<file path="src/rtl/mem_burst_splitter_pkg.sv">
// Shared types and constants for the memory command path that feeds memory_controller.
// Beat size is fixed here; the minus-one length encoding lives in beats_to_len.
package mem_ctrl_pkg;

  localparam int BEAT_BYTES  = 16;
  localparam int BEAT_SHIFT  = 4;
  localparam int ADDR_W      = 32;
  localparam int LEN_W       = 16;
  localparam int BURST_LEN_W = 8;
  localparam int CHUNK_W     = 9;

  typedef enum logic [1:0] {
    ST_IDLE  = 2'd0,
    ST_ISSUE = 2'd1,
    ST_HALT  = 2'd2
  } state_e;

  // 256 beats encodes as 8'hFF; callers never pass 0 while a burst is presented.
  function automatic logic [BURST_LEN_W-1:0] beats_to_len(input logic [CHUNK_W-1:0] beats);
    return BURST_LEN_W'(beats - CHUNK_W'(1));
  endfunction

endpackage

</file>
<file path="src/rtl/mem_burst_splitter_if.sv">
// Request and controller-command channels of the burst splitter.
// slave is the splitter side; master is the user/controller side.
interface mem_burst_splitter_if;
  import mem_ctrl_pkg::*;

  logic                   req_valid;
  logic                   req_ready;
  logic [ADDR_W-1:0]      req_addr;
  logic                   req_write;
  logic [LEN_W-1:0]       req_len;
  logic                   req_done;

  logic                   cmd_valid;
  logic                   cmd_ready;
  logic [ADDR_W-1:0]      cmd_addr;
  logic                   cmd_write;
  logic [BURST_LEN_W-1:0] cmd_burst_len;

  modport slave (
    input  req_valid, req_addr, req_write, req_len, cmd_ready,
    output req_ready, req_done, cmd_valid, cmd_addr, cmd_write, cmd_burst_len
  );

  modport master (
    output req_valid, req_addr, req_write, req_len, cmd_ready,
    input  req_ready, req_done, cmd_valid, cmd_addr, cmd_write, cmd_burst_len
  );

endinterface

</file>
<file path="src/rtl/mem_burst_splitter_calc.sv">
// Combinational burst sizing: smallest of remaining beats, MAX_BURST and the
// beats left before the next BOUNDARY-byte address boundary.
module mem_burst_calc
  import mem_ctrl_pkg::*;
#(
  parameter int MAX_BURST = 64,
  parameter int BOUNDARY  = 4096
) (
  input  logic [ADDR_W-1:0]  cur_addr,
  input  logic [LEN_W-1:0]   rem,
  output logic [CHUNK_W-1:0] chunk
);

  localparam logic [ADDR_W:0]   BND      = (ADDR_W+1)'(BOUNDARY);
  localparam logic [ADDR_W-1:0] BND_MASK = ADDR_W'(BOUNDARY - 1);
  localparam logic [ADDR_W:0]   MAX_B    = (ADDR_W+1)'(MAX_BURST);

  logic [ADDR_W:0] room;
  logic [ADDR_W:0] lim;

  // One extra bit so an address sitting exactly on a boundary yields a full BOUNDARY of room.
  always_comb begin
    room  = (BND - {1'b0, cur_addr & BND_MASK}) >> BEAT_SHIFT;
    lim   = {{(ADDR_W+1-LEN_W){1'b0}}, rem};
    if (lim > MAX_B) lim = MAX_B;
    if (room < lim)  lim = room;
    chunk = lim[CHUNK_W-1:0];
  end

endmodule

</file>
<file path="src/rtl/mem_burst_splitter.sv">
// Splits user requests into controller bursts bounded by MAX_BURST and BOUNDARY.
// Gated by calibration_done; any controller error parks the FSM in HALT until reset.
module mem_burst_splitter
  import mem_ctrl_pkg::*;
#(
  parameter int MAX_BURST = 64,
  parameter int BOUNDARY  = 4096
) (
  input  logic                clk_mem,
  input  logic                rst_n,
  input  logic                calibration_done,
  input  logic                error,
  output logic                busy,
  output logic                err_halt,
  mem_burst_splitter_if.slave bus
);

  state_e            state_q, state_d;
  logic [ADDR_W-1:0] cur_addr_q, cur_addr_d;
  logic [LEN_W-1:0]  rem_q, rem_d;
  logic              dir_q, dir_d;
  logic              null_done_q, null_done_d;
  logic              err_halt_q, err_halt_d;

  logic [CHUNK_W-1:0] chunk;
  logic               req_ready_c;
  logic               cmd_fire;
  logic               last_fire;

  mem_burst_calc #(
    .MAX_BURST (MAX_BURST),
    .BOUNDARY  (BOUNDARY)
  ) u_calc (
    .cur_addr (cur_addr_q),
    .rem      (rem_q),
    .chunk    (chunk)
  );

  always_ff @(posedge clk_mem or negedge rst_n) begin
    if (!rst_n) begin
      state_q     <= ST_IDLE;
      cur_addr_q  <= '0;
      rem_q       <= '0;
      dir_q       <= 1'b0;
      null_done_q <= 1'b0;
      err_halt_q  <= 1'b0;
    end else begin
      state_q     <= state_d;
      cur_addr_q  <= cur_addr_d;
      rem_q       <= rem_d;
      dir_q       <= dir_d;
      null_done_q <= null_done_d;
      err_halt_q  <= err_halt_d;
    end
  end

  always_comb begin
    state_d     = state_q;
    cur_addr_d  = cur_addr_q;
    rem_d       = rem_q;
    dir_d       = dir_q;
    null_done_d = 1'b0;
    err_halt_d  = err_halt_q | error;
    last_fire   = 1'b0;
    req_ready_c = (state_q == ST_IDLE) && calibration_done && !err_halt_q;
    cmd_fire    = (state_q == ST_ISSUE) && bus.cmd_ready;

    case (state_q)
      ST_IDLE: begin
        if (bus.req_valid && req_ready_c) begin
          cur_addr_d = bus.req_addr & ~ADDR_W'(BEAT_BYTES - 1);
          rem_d      = bus.req_len;
          dir_d      = bus.req_write;
          if (bus.req_len == '0) null_done_d = 1'b1;
          else                   state_d     = ST_ISSUE;
        end
      end
      ST_ISSUE: begin
        if (cmd_fire) begin
          cur_addr_d = cur_addr_q + (ADDR_W'(chunk) << BEAT_SHIFT);
          rem_d      = rem_q - LEN_W'(chunk);
          if (rem_q == LEN_W'(chunk)) begin
            state_d   = ST_IDLE;
            last_fire = 1'b1;
          end
        end
      end
      ST_HALT: ;
      default: state_d = ST_HALT;
    endcase

    // Abort wins over everything except the address/remaining update of a coincident handshake.
    if (error) begin
      state_d     = ST_HALT;
      null_done_d = 1'b0;
    end
  end

  assign bus.req_ready     = req_ready_c;
  assign bus.req_done      = null_done_q | (last_fire & ~error);
  assign bus.cmd_valid     = (state_q == ST_ISSUE);
  assign bus.cmd_addr      = cur_addr_q;
  assign bus.cmd_write     = dir_q;
  assign bus.cmd_burst_len = (state_q == ST_ISSUE) ? beats_to_len(chunk) : '0;
  assign busy              = (state_q == ST_ISSUE);
  assign err_halt          = err_halt_q;

endmodule

</file>
<file path="src/flat_wrapper.sv">
// flat-port wrapper written by rule: the top's interface ports become plain ports
module mem_burst_splitter_flat import mem_ctrl_pkg::*;
#(
  parameter int MAX_BURST = 64,
  parameter int BOUNDARY  = 4096
)
  (clk_mem, rst_n, calibration_done, error, busy, err_halt, bus_req_valid, bus_req_addr, bus_req_write, bus_req_len, bus_cmd_ready, bus_req_ready, bus_req_done, bus_cmd_valid, bus_cmd_addr, bus_cmd_write, bus_cmd_burst_len);
  mem_burst_splitter_if bus_i ();
  input  logic clk_mem;
  input  logic rst_n;
  input  logic calibration_done;
  input  logic error;
  output logic busy;
  output logic err_halt;
  input wire logic [$bits(bus_i.req_valid)-1:0] bus_req_valid;
  input wire logic [$bits(bus_i.req_addr)-1:0] bus_req_addr;
  input wire logic [$bits(bus_i.req_write)-1:0] bus_req_write;
  input wire logic [$bits(bus_i.req_len)-1:0] bus_req_len;
  input wire logic [$bits(bus_i.cmd_ready)-1:0] bus_cmd_ready;
  output wire logic [$bits(bus_i.req_ready)-1:0] bus_req_ready;
  output wire logic [$bits(bus_i.req_done)-1:0] bus_req_done;
  output wire logic [$bits(bus_i.cmd_valid)-1:0] bus_cmd_valid;
  output wire logic [$bits(bus_i.cmd_addr)-1:0] bus_cmd_addr;
  output wire logic [$bits(bus_i.cmd_write)-1:0] bus_cmd_write;
  output wire logic [$bits(bus_i.cmd_burst_len)-1:0] bus_cmd_burst_len;
  assign bus_i.req_valid = bus_req_valid;
  assign bus_i.req_addr = bus_req_addr;
  assign bus_i.req_write = bus_req_write;
  assign bus_i.req_len = bus_req_len;
  assign bus_i.cmd_ready = bus_cmd_ready;
  assign bus_req_ready = bus_i.req_ready;
  assign bus_req_done = bus_i.req_done;
  assign bus_cmd_valid = bus_i.cmd_valid;
  assign bus_cmd_addr = bus_i.cmd_addr;
  assign bus_cmd_write = bus_i.cmd_write;
  assign bus_cmd_burst_len = bus_i.cmd_burst_len;
  mem_burst_splitter #(.MAX_BURST(MAX_BURST), .BOUNDARY(BOUNDARY)) u_core (.clk_mem(clk_mem), .rst_n(rst_n), .calibration_done(calibration_done), .error(error), .busy(busy), .err_halt(err_halt), .bus(bus_i));
endmodule
</file>
<file path="config.mk">
export PLATFORM = ihp-sg13g2
export DESIGN_NAME = mem_burst_splitter_flat
export DESIGN_NICKNAME = d
export VERILOG_FILES = /design/src/rtl/mem_burst_splitter_pkg.sv /design/src/rtl/mem_burst_splitter_if.sv /design/src/rtl/mem_burst_splitter_calc.sv /design/src/rtl/mem_burst_splitter.sv /design/src/flat_wrapper.sv
export SDC_FILE = /design/constraint.sdc
export NUM_CORES = 1
export LEC_CHECK = 0
export BUFFER_PORTS_ARGS = -buffer_cell sg13g2_buf_2
export CAP_MARGIN = 10
export CORE_ASPECT_RATIO = 1.25
export CORE_UTILIZATION = 43
export DETAILED_ROUTE_END_ITERATION = 12
export GPL_TIMING_DRIVEN = 0
export PLACE_DENSITY_LB_ADDON = 0.12
export SYNTH_ARGS = -nofsm -noshare
export SYNTH_HDL_FRONTEND = slang
export SYNTH_SLANG_ARGS = --single-unit
</file>
<file path="constraint.sdc">
create_clock -name clk_mem -period 2.3 [get_ports clk_mem]
set_input_delay 0.46 -clock clk_mem [delete_from_list [all_inputs] [get_ports clk_mem]]
set_output_delay 0.46 -clock clk_mem [all_outputs]
set_load 0.02 [all_outputs]
</file>
==> metrics.cfg, run 1 <==
[floorplan]
taps=0
die_h_um=185.6
io_pins=101
rows=39
core_area_sq_mm=0.01769
die-area_sq_mm=0.02885
die_w_um=155.5
start_util=0.4409

[power_and_ir_drop]
comb_power_share=0.293
p_per_area_mw_per_mm2=230.4
p_int_uw=1827
ir_drop_uv=4777
switching_share=0.2699
seqPwrFrac=0.489
p_clk_frac=0.218
finalPower_uw=2503
switching_power_uw=675.7
p_leak_uw=0.4934

[sta]
setup_viol=42
drv_fanout=0
fmax_ghz=0.3621
setup_ws_ps=-461.9
skew_ps=7.482
drv_slew=0
worst_slew_pin_slew_ps=313.5
rsz0062_at_grt=yes
fin_crit_sh=1.201
min_period_ps=2762
slew_headroom=0.8750
finalHoldViolCount=0

[critical_path]
critPathLaunchType=register
crit_chain=buf_8 > buf_16 > or4_1 > buf_1 > buf_1 > o21ai_1 > o21ai_1 > and3_2 > mux2_1 > o21ai_1 > nand2_2 > buf_8 > nand2b_2 > nor4_2 > buf_2 > buf_8
r2r_slack_ps=-430
worstPathArrival_ps=2300
timing.rr.start=u_core.bus.cmd_addr[7]$_DFFE_PN0P_
worst-setup-path-type=register to output pin
r2r_end=u_core.bus.cmd_addr[31]$_DFFE_PN0P_
crit_fanout=8
reg2reg_depth=20
crit_required_ps=1840
slowest_delay_ps=250
critPathCaptureType=output pin
slowest_stage=or4_1

[global_routing]
grt_use_total=0.1219
grt_pass1_vias=5518
antenna_found_initial=0
grt_pass1_wl_mm=39.33
grt_max_degree=9
gr-total-overflow=0

[finish]
syn_to_final_growth_pct=39.29
drive_gt1_frac=0.2691
mostFrequentLayoutCells=149 x buf_1, 129 x buf_2, 76 x o21ai_1
fin_nets=927
diodes=0
fillers=989
regArea_sq_mm=0.002408
final_common_cell=buf_1
multi_input_area_sq_mm=0.005039
final_util=0.6142

[route]
drt.antenna.violating_nets=0
vias_per_cell=6.779
drt_first_pass_iters=5
initialDrtViolationCount=544
vias=5945
routedWlPerCell_um=30.41
drc=0
drt-total-wl_mm=26.67

[min_path]
whs_endpoint=u_core.rem_q[15]$_DFFE_PN0P_
holdCritStartpoint=u_core.rem_q[15]$_DFFE_PN0P_
worstHoldPathType=register to register
whs_path_depth=2

[placed_design]
place.gp.congestion=0.5268
io_buffer_count=92
dpl.hpwl_mm=19.25

[cts]
cts_num_sinks=49
cts_htree_levels=3
cts_tree=done
cts_hold_buffers=0
clock-root-buffer=buf_8
path_clk_slew_ps=30
cts_buffer_depth=2
clk_latency_ps=190
tritoncts.num_buffers=9

[status]
run_status=finished, violations left
violations=negative setup slack

[synth]
ys.flop_type=dfrbpq_1
postSynthAreaPerCell_sq_um=12.79
yosysUniqueCellTypes=34
syn_area_sq_mm=0.007800
syn_inst=610
synth-seq-cells=49
ys_seq_area_frac=0.3078
ys_warn_count=1

[run]
max_cap_violations=0

[flip-flops by register name (all words and copies together) (netlist names)]
register,flops
u_core.null_done_q,1
u_core.rem_q,16
u_core.bus.cmd_write,1
u_core.bus.cmd_addr,28
u_core.err_halt,1
u_core.state_q,2
[cells in the mapped netlist (13+ instances only)]
cell,number,share of area
buf_1,48,0.045
and2_1,15,0.017
nand3_1,31,0.036
xnor2_1,16,0.030
a22oi_1,19,0.026
a21o_1,13,0.021
nor3_1,29,0.034
nand2_1,46,0.043
nor2_1,58,0.054
a221oi_1,32,0.060
nand2b_1,14,0.016
o21ai_1,76,0.088
inv_1,31,0.022
dfrbpq_1,49,0.31
a21oi_1,42,0.049
[critical path, delay by kind of cell (launching register included)]
kind | cells | cell delay [ps]
simple gates | 5 | 820
buf+inv | 7 | 600
compound gates | 3 | 370
flops | 1 | 190
mux | 1 | 150
[per-layer routing]
| layer | share of wire | routed length [um] | vias to the layer above | track usage |
|---|---|---|---|---|
| Metal2 | 0.49 | 12970 | 2739 | 0.3238 |
| Metal4 | 0.11 | 3047 | 6 | 0.01094 |
| Metal5 | 0.00056 | 15 | - | 0 |
| Metal3 | 0.40 | 10640 | 439 | 0.1717 |
| Metal1 | - | - | 2761 | - |
[timing repair]
item / in CTS / in global routing
endpoints found under the setup margin: 54 / 51
setup buffers: 100 / 46
endpoints found under the hold margin: 0 / 0
gates resized for setup: 102 / 41
pin swaps: 68 / 85
cloned: 0 / 0
[through the flow]
stage                     setup TNS (ps)  instance area, sq um  instances  hold slack (ps)  worst slack [ps]
after global routing              -19020                 10860        877            335.3            -634.0
after detailed placement          -29470                  9043        749            303.4             -1003
final                             -12320                 10860        877            315.5            -461.9
after floorplan                   -831.9                  7889        613            281.9            -246.0
after global placement            -14860                  8724        705            297.3            -741.0
after CTS                          -8039                 10470        850            318.1            -430.7
[worst max path at each step]
stage | from | end | slack [ps] | cells past startpoint
after floorplan | u_core.bus.cmd_addr[5]$_DFFE_PN0P_ | bus_cmd_burst_len[7] | -250 | 13
after global placement | u_core.bus.cmd_addr[5]$_DFFE_PN0P_ | bus_req_done | -740 | 14
after detailed placement | u_core.bus.cmd_addr[6]$_DFFE_PN0P_ | bus_req_done | -1000 | 15
after CTS | u_core.bus.cmd_addr[7]$_DFFE_PN0P_ | bus_cmd_burst_len[7] | -430 | 16
after global routing | u_core.bus.cmd_addr[5]$_DFFE_PN0P_ | u_core.bus.cmd_addr[16]$_DFFE_PN0P_ | -630 | 19
final | u_core.bus.cmd_addr[7]$_DFFE_PN0P_ | bus_cmd_burst_len[7] | -460 | 16
[power groups by stage]
| stage | Combinational [uW] | Sequential [uW] | Clock (uW) |
|---|---|---|---|
| after detailed placement | 500 | 1230 | 0 |
| after floorplan | 315 | 1240 | 0 |
| after global routing | 790 | 1230 | 582 |
| after CTS | 645 | 1220 | 550 |
| final | 733 | 1220 | 546 |
| after global placement | 481 | 1230 | 0 |
[final cells by class]
class / instances / share of cell area
Clock inverter: 7 / 0.003507
Buffer: 48 / 0.03975
Clock buffer: 9 / 0.01954
Inverter: 31 / 0.01637
Timing Repair Buffer: 257 / 0.2328
Sequential cell: 49 / 0.2216
Multi-Input combinational cell: 472 / 0.4638
Tie cell: 4 / 0.002672
[cell families (layout without fill, tap and decap cells)]
kind of cell,Yosys count,in the layout,synth area share
AO/OA/AOI/OAI,182,182,0.2444
XOR/XNOR,20,20,0.03722
buffers and inverters,88,352,0.08375
flip-flops,49,49,0.3078
multiplexers,8,8,0.01861
other,1,4,0.0009305
AND/OR/NAND/NOR,262,262,0.3073
Power figures use the tool's default switching activity.
==> inputs of run 2 (changes only) <==
==> constraint.sdc (replaced) <==
create_clock -name clk_mem -period 2.84 [get_ports clk_mem]
set_input_delay 0.568 -clock clk_mem [delete_from_list [all_inputs] [get_ports clk_mem]]
set_output_delay 0.568 -clock clk_mem [all_outputs]
set_load 0.02 [all_outputs]
==> run 2 against run 1 <==
- the run still ends with negative setup slack unresolved
- first-iteration DRC count rose by 16%
- sequential power fell by 19%
- design area fell by 5.7%
- non-clock buffer count fell by 16
- flip-flop and latch count did not move
- wire length fell by 0.29%
- die area did not move
- hold slack improved by 4.3 ps
- global-route usage fell by 0.37 points
- register-to-register slack improved by 280 ps
- core utilization fell by 3.5 points
- critical path type is now register to register
- largest cell class unchanged
- highest routed layer is now Metal4
==> metrics.cfg, run 2 (synthesis gave the netlist of run 1 again) <==
[run]
max_cap_violations=0  ; unchanged

[critical_path]
critPathCaptureType=register  ; was output pin
crit_fanout=8  ; unchanged
cp_common_cell=buf_2
timing.rr.start=u_core.bus.cmd_addr[6]$_DFFE_PN0P_  ; was u_core.bus.cmd_addr[7]$_DFFE_PN0P_
crit_chain=buf_16 > nor4_2 > buf_2 > xnor2_1 > buf_2 > buf_2 > nor2_2 > a221oi_1 > buf_2 > buf_2 > o21ai_1 > a221oi_1 > buf_2 > buf_2 > nor2_2 > or3_1 > a221oi_1 > buf_2 > nor3_2 > buf_8 > a221oi_1 > nor3_1  ; was buf_8 > buf_16 > or4_1 > buf_1 > buf_1 > o21ai_1 > o21ai_1 > and3_2 > mux2_1 > o21ai_1 > nand2_2 > buf_8 > nand2b_2 > nor4_2 > buf_2 > buf_8
slowest_delay_ps=250  ; about the same
r2r_slack_ps=-150  ; was -430 ps
slowest_stage=a221oi_1  ; was or4_1
reg2reg_depth=22  ; was 20
worstPathArrival_ps=3050  ; was 2300 ps
worst-setup-path-type=register to register  ; was register to output pin
r2r_end=u_core.bus.cmd_addr[30]$_DFFE_PN0P_  ; was u_core.bus.cmd_addr[31]$_DFFE_PN0P_
critPathLaunchType=register  ; unchanged
crit_required_ps=2900  ; was 1840 ps

[route]
vias=5902  ; was 5945
drt-total-wl_mm=26.59  ; was 26.67 mm
drc=0  ; unchanged
drt.antenna.violating_nets=0  ; unchanged
vias_per_cell=6.855  ; was 6.779
initialDrtViolationCount=630  ; was 544
drt_first_pass_iters=5  ; unchanged
routedWlPerCell_um=30.88  ; was 30.41 um

[cts]
cts_htree_levels=3  ; unchanged
tritoncts.num_buffers=9  ; unchanged
cts_num_sinks=49  ; unchanged
clock-root-buffer=buf_8  ; unchanged
clk_latency_ps=180  ; was 190 ps
cts_buffer_depth=2  ; unchanged
path_clk_slew_ps=30  ; about the same
cts_tree=done  ; unchanged

[floorplan]
die_w_um=155.5  ; unchanged
die_h_um=185.6  ; unchanged
io_pins=101  ; unchanged
taps=0  ; unchanged
core_area_sq_mm=0.01769  ; unchanged
rows=39  ; unchanged
die-area_sq_mm=0.02885  ; unchanged
start_util=0.4409  ; unchanged

[global_routing]
grt_max_degree=9  ; unchanged
grt_use_total=0.1181  ; was 0.1219
antenna_found_initial=0  ; unchanged
grt_pass1_vias=5352  ; was 5518
gr-total-overflow=0  ; unchanged
grt_pass1_wl_mm=38.07  ; was 39.33 mm

[placed_design]
dpl.hpwl_mm=19.33  ; was 19.25 mm
pre_cts_slack_ps=-531.2  ; was -1003 ps
place.gp.congestion=0.5254  ; was 0.5268
io_buffer_count=92  ; unchanged

[sta]
rsz0062_at_grt=yes  ; unchanged
worst_slew_pin_slew_ps=513.5  ; was 313.5 ps
skew_ps=2.418  ; was 7.482 ps
slew_headroom=0.7952  ; was 0.8750
setup_viol=21  ; was 42
fin_crit_sh=1.054
min_period_ps=2993
finalHoldViolCount=0  ; unchanged
drv_fanout=0  ; unchanged
drv_slew=0  ; unchanged
setup_ws_ps=-152.8  ; was -461.9 ps
fmax_ghz=0.3341

[min_path]
worstHoldPathType=register to register  ; unchanged
holdCritStartpoint=u_core.rem_q[15]$_DFFE_PN0P_  ; unchanged
whs_endpoint=u_core.rem_q[15]$_DFFE_PN0P_  ; unchanged
whs_path_depth=2  ; unchanged

[power_and_ir_drop]
ir_drop_uv=3090  ; was 4777 uV
p_leak_uw=0.5166  ; was 0.4934 uW
p_per_area_mw_per_mm2=192.8  ; was 230.4 mW/mm^2

[status]
violations=negative setup slack  ; unchanged
run_status=finished, violations left  ; unchanged

[finish]
mostFrequentLayoutCells=155 x buf_1, 123 x buf_2, 76 x o21ai_1  ; was 149 x buf_1, 129 x buf_2, 76 x o21ai_1
largest_reg_flops=28  ; unchanged
syn_to_final_growth_pct=31.33  ; was 39.29%
final_common_cell=buf_1  ; unchanged
drive_gt1_frac=0.2172  ; was 0.2691
fin_nets=911  ; was 927
final_util=0.5791  ; was 0.6142
diodes=0  ; unchanged

[run 2: worst max-delay path: cells and delay by family (launching register included)]
family,cells,cell delay [ps]
simple gates,6,490
flops,1,200
compound gates,5,800
xor+xnor,1,160
buf+inv,10,1210
[run 2: worst max-delay path by stage]
stage                                             from                             endpoint
floorplan           u_core.bus.cmd_addr[4]$_DFFE_PN0P_                 bus_cmd_burst_len[7]
global placement    u_core.bus.cmd_addr[4]$_DFFE_PN0P_                 bus_cmd_burst_len[7]
detailed placement  u_core.bus.cmd_addr[6]$_DFFE_PN0P_                         bus_req_done
CTS                 u_core.bus.cmd_addr[5]$_DFFE_PN0P_                         bus_req_done
global route        u_core.bus.cmd_addr[6]$_DFFE_PN0P_  u_core.bus.cmd_addr[30]$_DFFE_PN0P_
finish              u_core.bus.cmd_addr[6]$_DFFE_PN0P_  u_core.bus.cmd_addr[30]$_DFFE_PN0P_
[run 2: repair_timing]
item / in CTS / in global routing
hold endpoints to repair: 0 / 0
hold buffers: 0 / 0
pin swaps: 22 / 48
gates resized for setup: 34 / 50
setup endpoints to repair: 32 / 37
setup buffers: 71 / 40
[run 2: area by class of cell]
class	instances	area, sq um
fillers	1016	7446
multi-input cells	472	4888
flip-flops and latches	49	2408
repair buffers	239	2107
plain buffers	50	388.3
clock buffers	9	212.3
inverters	31	174.2
clock inverters	7	38.10
tie cells	4	29.03
[run 2: report_power, final]
part           internal (uW)  switching [uW]  total [uW]
combinational            238             309         547
clock                    241             196         437
sequential               960            31.2         991
total                   1440             536        1980
[run 2: layer usage]
layer / share of wire / up-vias / routed length, um / track usage
Metal4: 0.13 / 0 / 3432 / 0.01443
Metal2: 0.48 / 2699 / 12680 / 0.3119
Metal1: - / 2731 / - / -
Metal5: 0 / - / 0 / 0
Metal3: 0.39 / 472 / 10480 / 0.1651
[run 2: metrics by stage]
step / total power [uW] / TNS, ps / hold slack, ps / cell area [sq um] / instances
after CTS: 1894 / -13.28 / 316.3 / 9843 / 831
after detailed placement: 1395 / -6350 / 304.3 / 8979 / 748
after global routing: 2049 / -5699 / 334.9 / 10240 / 861
after floorplan: 1255 / 0 / 281.9 / 7833 / 613
after global placement: 1379 / -1745 / 297.6 / 8667 / 705
final: 1975 / -1683 / 319.8 / 10240 / 861
==> inputs of run 3 (changes only) <==
--- a/config.mk
+++ b/config.mk
@@ -5,6 +5,7 @@
 export SDC_FILE = /design/constraint.sdc
 export NUM_CORES = 1
 export LEC_CHECK = 0
+export ABC_AREA = 1
 export BUFFER_PORTS_ARGS = -buffer_cell sg13g2_buf_2
 export CAP_MARGIN = 10
 export CORE_ASPECT_RATIO = 1.25
==> run 3 against run 2 <==
- the run still ends with negative setup slack unresolved
- hold slack got worse by 13 ps
- clock-buffer cell count stayed put
- non-clock buffer count shrank 48
- clock skew grew 1.3 ps
- via count is 22% lower
- register-to-register slack worse by 80 ps
- sequential power fell by 6.1%
- highest routed layer is now Metal5
==> metrics.cfg, run 3 <==
[status]
run_status=finished, violations left  ; unchanged
violations=negative setup slack  ; unchanged

[placed_design]
io_buffer_count=92  ; unchanged
place.gp.congestion=0.5383  ; was 0.5254
dpl.hpwl_mm=15.13  ; was 19.33 mm

[route]
drt-total-wl_mm=20.06  ; was 26.59 mm
drt_first_pass_iters=4  ; was 5
initialDrtViolationCount=325  ; was 630
drc=0  ; unchanged
vias_per_cell=5.718  ; was 6.855
drt.antenna.violating_nets=0  ; unchanged
vias=4626  ; was 5902
routedWlPerCell_um=24.79  ; was 30.88 um

[finish]
final_common_cell=buf_1  ; unchanged
fin_nets=859  ; was 911
syn_to_final_growth_pct=33.09  ; was 31.33%
drive_gt1_frac=0.2781  ; was 0.2172
largest_reg_flops=28  ; unchanged
diodes=0  ; unchanged
mostFrequentLayoutCells=128 x buf_1, 100 x buf_2, 76 x inv_1  ; was 155 x buf_1, 123 x buf_2, 76 x o21ai_1

[cts]
cts_hold_buffers=0  ; unchanged
clk_latency_ps=180  ; about the same
cts_htree_levels=3  ; unchanged
cts_buffer_depth=2  ; unchanged
cts_num_sinks=49  ; unchanged
path_clk_slew_ps=30  ; about the same
cts_tree=done  ; unchanged
clock-root-buffer=buf_8  ; unchanged
tritoncts.num_buffers=9  ; unchanged

[sta]
min_period_ps=3077  ; was 2993 ps
setup_ws_ps=-236.7  ; was -152.8 ps
skew_ps=3.737  ; was 2.418 ps
fin_crit_sh=1.083  ; was 1.054
finalSetupTns_ps=-4533  ; was -1683 ps
slew_headroom=0.8571  ; was 0.7952
drv_fanout=0  ; unchanged
rsz0062_at_grt=yes  ; unchanged
fmax_ghz=0.3250  ; was 0.3341 GHz
finalHoldViolCount=0  ; unchanged
setup_viol=32  ; was 21
drv_slew=0  ; unchanged
worst_slew_pin_slew_ps=358.2  ; was 513.5 ps

[critical_path]
worstPathArrival_ps=3120  ; was 3050 ps
crit_fanout=7  ; was 8
crit_required_ps=2880  ; was 2900 ps
crit_buf_inv=14  ; was 10
slowest_stage=dfrbpq_2  ; was a221oi_1
crit_family=buffers and inverters  ; unchanged
slowest_delay_ps=200  ; was 250 ps
critPathLaunchType=register  ; unchanged
worst-setup-path-type=register to register  ; unchanged
cp_common_cell=buf_1  ; was buf_2
critPathCaptureType=register  ; unchanged

[synth]
muxShareOfSynthArea=0.002554  ; was 0.01861
ys.flop_type=dfrbpq_1  ; unchanged
postSynthAreaPerCell_sq_um=12.29  ; was 12.79 sq um
syn_area_sq_mm=0.007105  ; was 0.007800 sq mm
synth_most_common_cell=nand2_1  ; was o21ai_1
synthTopCellsByCount=95 x nand2_1, 77 x inv_1, 73 x o21ai_1  ; was 76 x o21ai_1, 58 x nor2_1, 49 x dfrbpq_1
synth-seq-cells=49  ; unchanged
ys_seq_area_frac=0.3379  ; was 0.3078
yosys.area_share.simple=0.3003  ; was 0.3073
netlist.area_leader.share=0.3379  ; was 0.3078
syn_inst=578  ; was 610
synth_area_leader_cell=dfrbpq_1  ; unchanged
ys_warn_count=1  ; unchanged
synth_compound_area_frac=0.1920  ; was 0.2444
synthXorXnorAreaFrac=0.05720  ; was 0.03722
synth_comb_area_leader=simple AND/OR/NAND/NOR gates  ; unchanged
synth.area.top_cells=dfrbpq_1 34%, nand2_1 9.7%, o21ai_1 9.3%, inv_1 5.9%, nor2_1 5.0%  ; was dfrbpq_1 31%, o21ai_1 8.8%, a221oi_1 6.0%, nor2_1 5.4%, a21oi_1 4.9%
yosysUniqueCellTypes=36  ; was 34

[floorplan]
die_h_um=178.7  ; was 185.6 um
die_w_um=150.0  ; was 155.5 um
die-area_sq_mm=0.02680  ; was 0.02885 sq mm
taps=0  ; unchanged
rows=37  ; was 39
io_pins=101  ; unchanged
core_area_sq_mm=0.01598  ; was 0.01769 sq mm
start_util=0.4447  ; was 0.4409

[global_routing]
grt_pass1_wl_mm=29.43  ; was 38.07 mm
gr-total-overflow=0  ; unchanged
grt_max_degree=9  ; unchanged
grt_use_total=0.09893  ; was 0.1181
grt_pass1_vias=4431  ; was 5352
antenna_found_initial=0  ; unchanged

[run]
max_cap_violations=0  ; unchanged

[power_and_ir_drop]
finalPower_uw=1656  ; was 1975 uW
p_leak_uw=0.4491  ; was 0.5166 uW
p_per_area_mw_per_mm2=175.1  ; was 192.8 mW/mm^2
ir_drop_uv=3696  ; was 3090 uV

[min_path]
worstHoldPathType=register to register  ; unchanged

## run 3: cell count changes in the layout (fill, tap and decap cells not counted), moves of 13 or more
| cell | delta |
|---|---|
| a21oi_1 | -13 |
| a221oi_1 | -30 |
| buf_1 | -27 |
| buf_2 | -23 |
| inv_1 | +41 |
| nand2_1 | +29 |
| nand2_2 | +36 |
| nor2_1 | -18 |
| nor3_1 | -13 |
## run 3: final timing paths
path	slack [ps]	cells after the start	from	to
max	-240	35	u_core.rem_q[10]$_DFFE_PN0P_	u_core.bus.cmd_addr[9]$_DFFE_PN0P_
min	310	1	u_core.state_q[1]$_DFFE_PN0P_	u_core.state_q[1]$_DFFE_PN0P_
max reg2reg	-240	35	u_core.rem_q[10]$_DFFE_PN0P_	u_core.bus.cmd_addr[9]$_DFFE_PN0P_
min reg2reg	310	1	u_core.state_q[1]$_DFFE_PN0P_	u_core.state_q[1]$_DFFE_PN0P_
max in group asynchronous	1780	3	rst_n	u_core.null_done_q$_DFF_PN0_
min in group asynchronous	700	2	rst_n	u_core.rem_q[1]$_DFFE_PN0P_
## run 3: kinds of logic after synthesis
kind of cell           count (synthesis)
AO/OA/AOI/OAI                        139
XOR/XNOR                              28
buffers and inverters                110
flip-flops                            49
multiplexers                           1
other                                  1
AND/OR/NAND/NOR                      250
## run 3: layout make-up
type,count,area (sq um)
repair buffers,212,1823
plain buffers,29,326.6
multi-input cells,418,4146
flip-flops and latches,49,2411
clock inverters,7,38.10
fillers,965,6521
clock buffers,9,212.3
tie cells,4,29.03
inverters,81,469.9
## run 3: metal layers
layer	share of wire	up-vias	routed length, um	track usage
Metal1	-	2356	-	-
Metal5	0.0022	-	45	0
Metal2	0.54	2074	10800	0.2667
Metal4	0.071	4	1434	0.003404
Metal3	0.39	192	7777	0.1396
## run 3: repair_timing
action                     4_1_cts  5_1_grt
pin swaps                       31       43
setup buffers                   78       35
resized for setup               46       42
setup endpoints to repair       36       39
## run 3: metrics by stage
| step | util | cells | worst slack (ps) | hold WS [ps] | instance area [sq um] |
|---|---|---|---|---|---|
| final | 0.5919 | 809 | -236.7 | 306.5 | 9457 |
| after global routing | 0.5919 | 809 | -471.3 | 324.6 | 9457 |
| after CTS | 0.5728 | 794 | -167.5 | 313.4 | 9152 |
| after detailed placement | 0.5119 | 703 | -384.6 | 302.7 | 8179 |
| after global placement | 0.4983 | 673 | -162.9 | 292.9 | 7962 |
| after floorplan | - | 581 | 156.4 | 274.9 | 7127 |
## run 3: where the power goes
| group | internal, uW | switching (uW) |
|---|---|---|
| registers | 915 | 16.2 |
| clock network | 241 | 193 |
| logic | 131 | 159 |
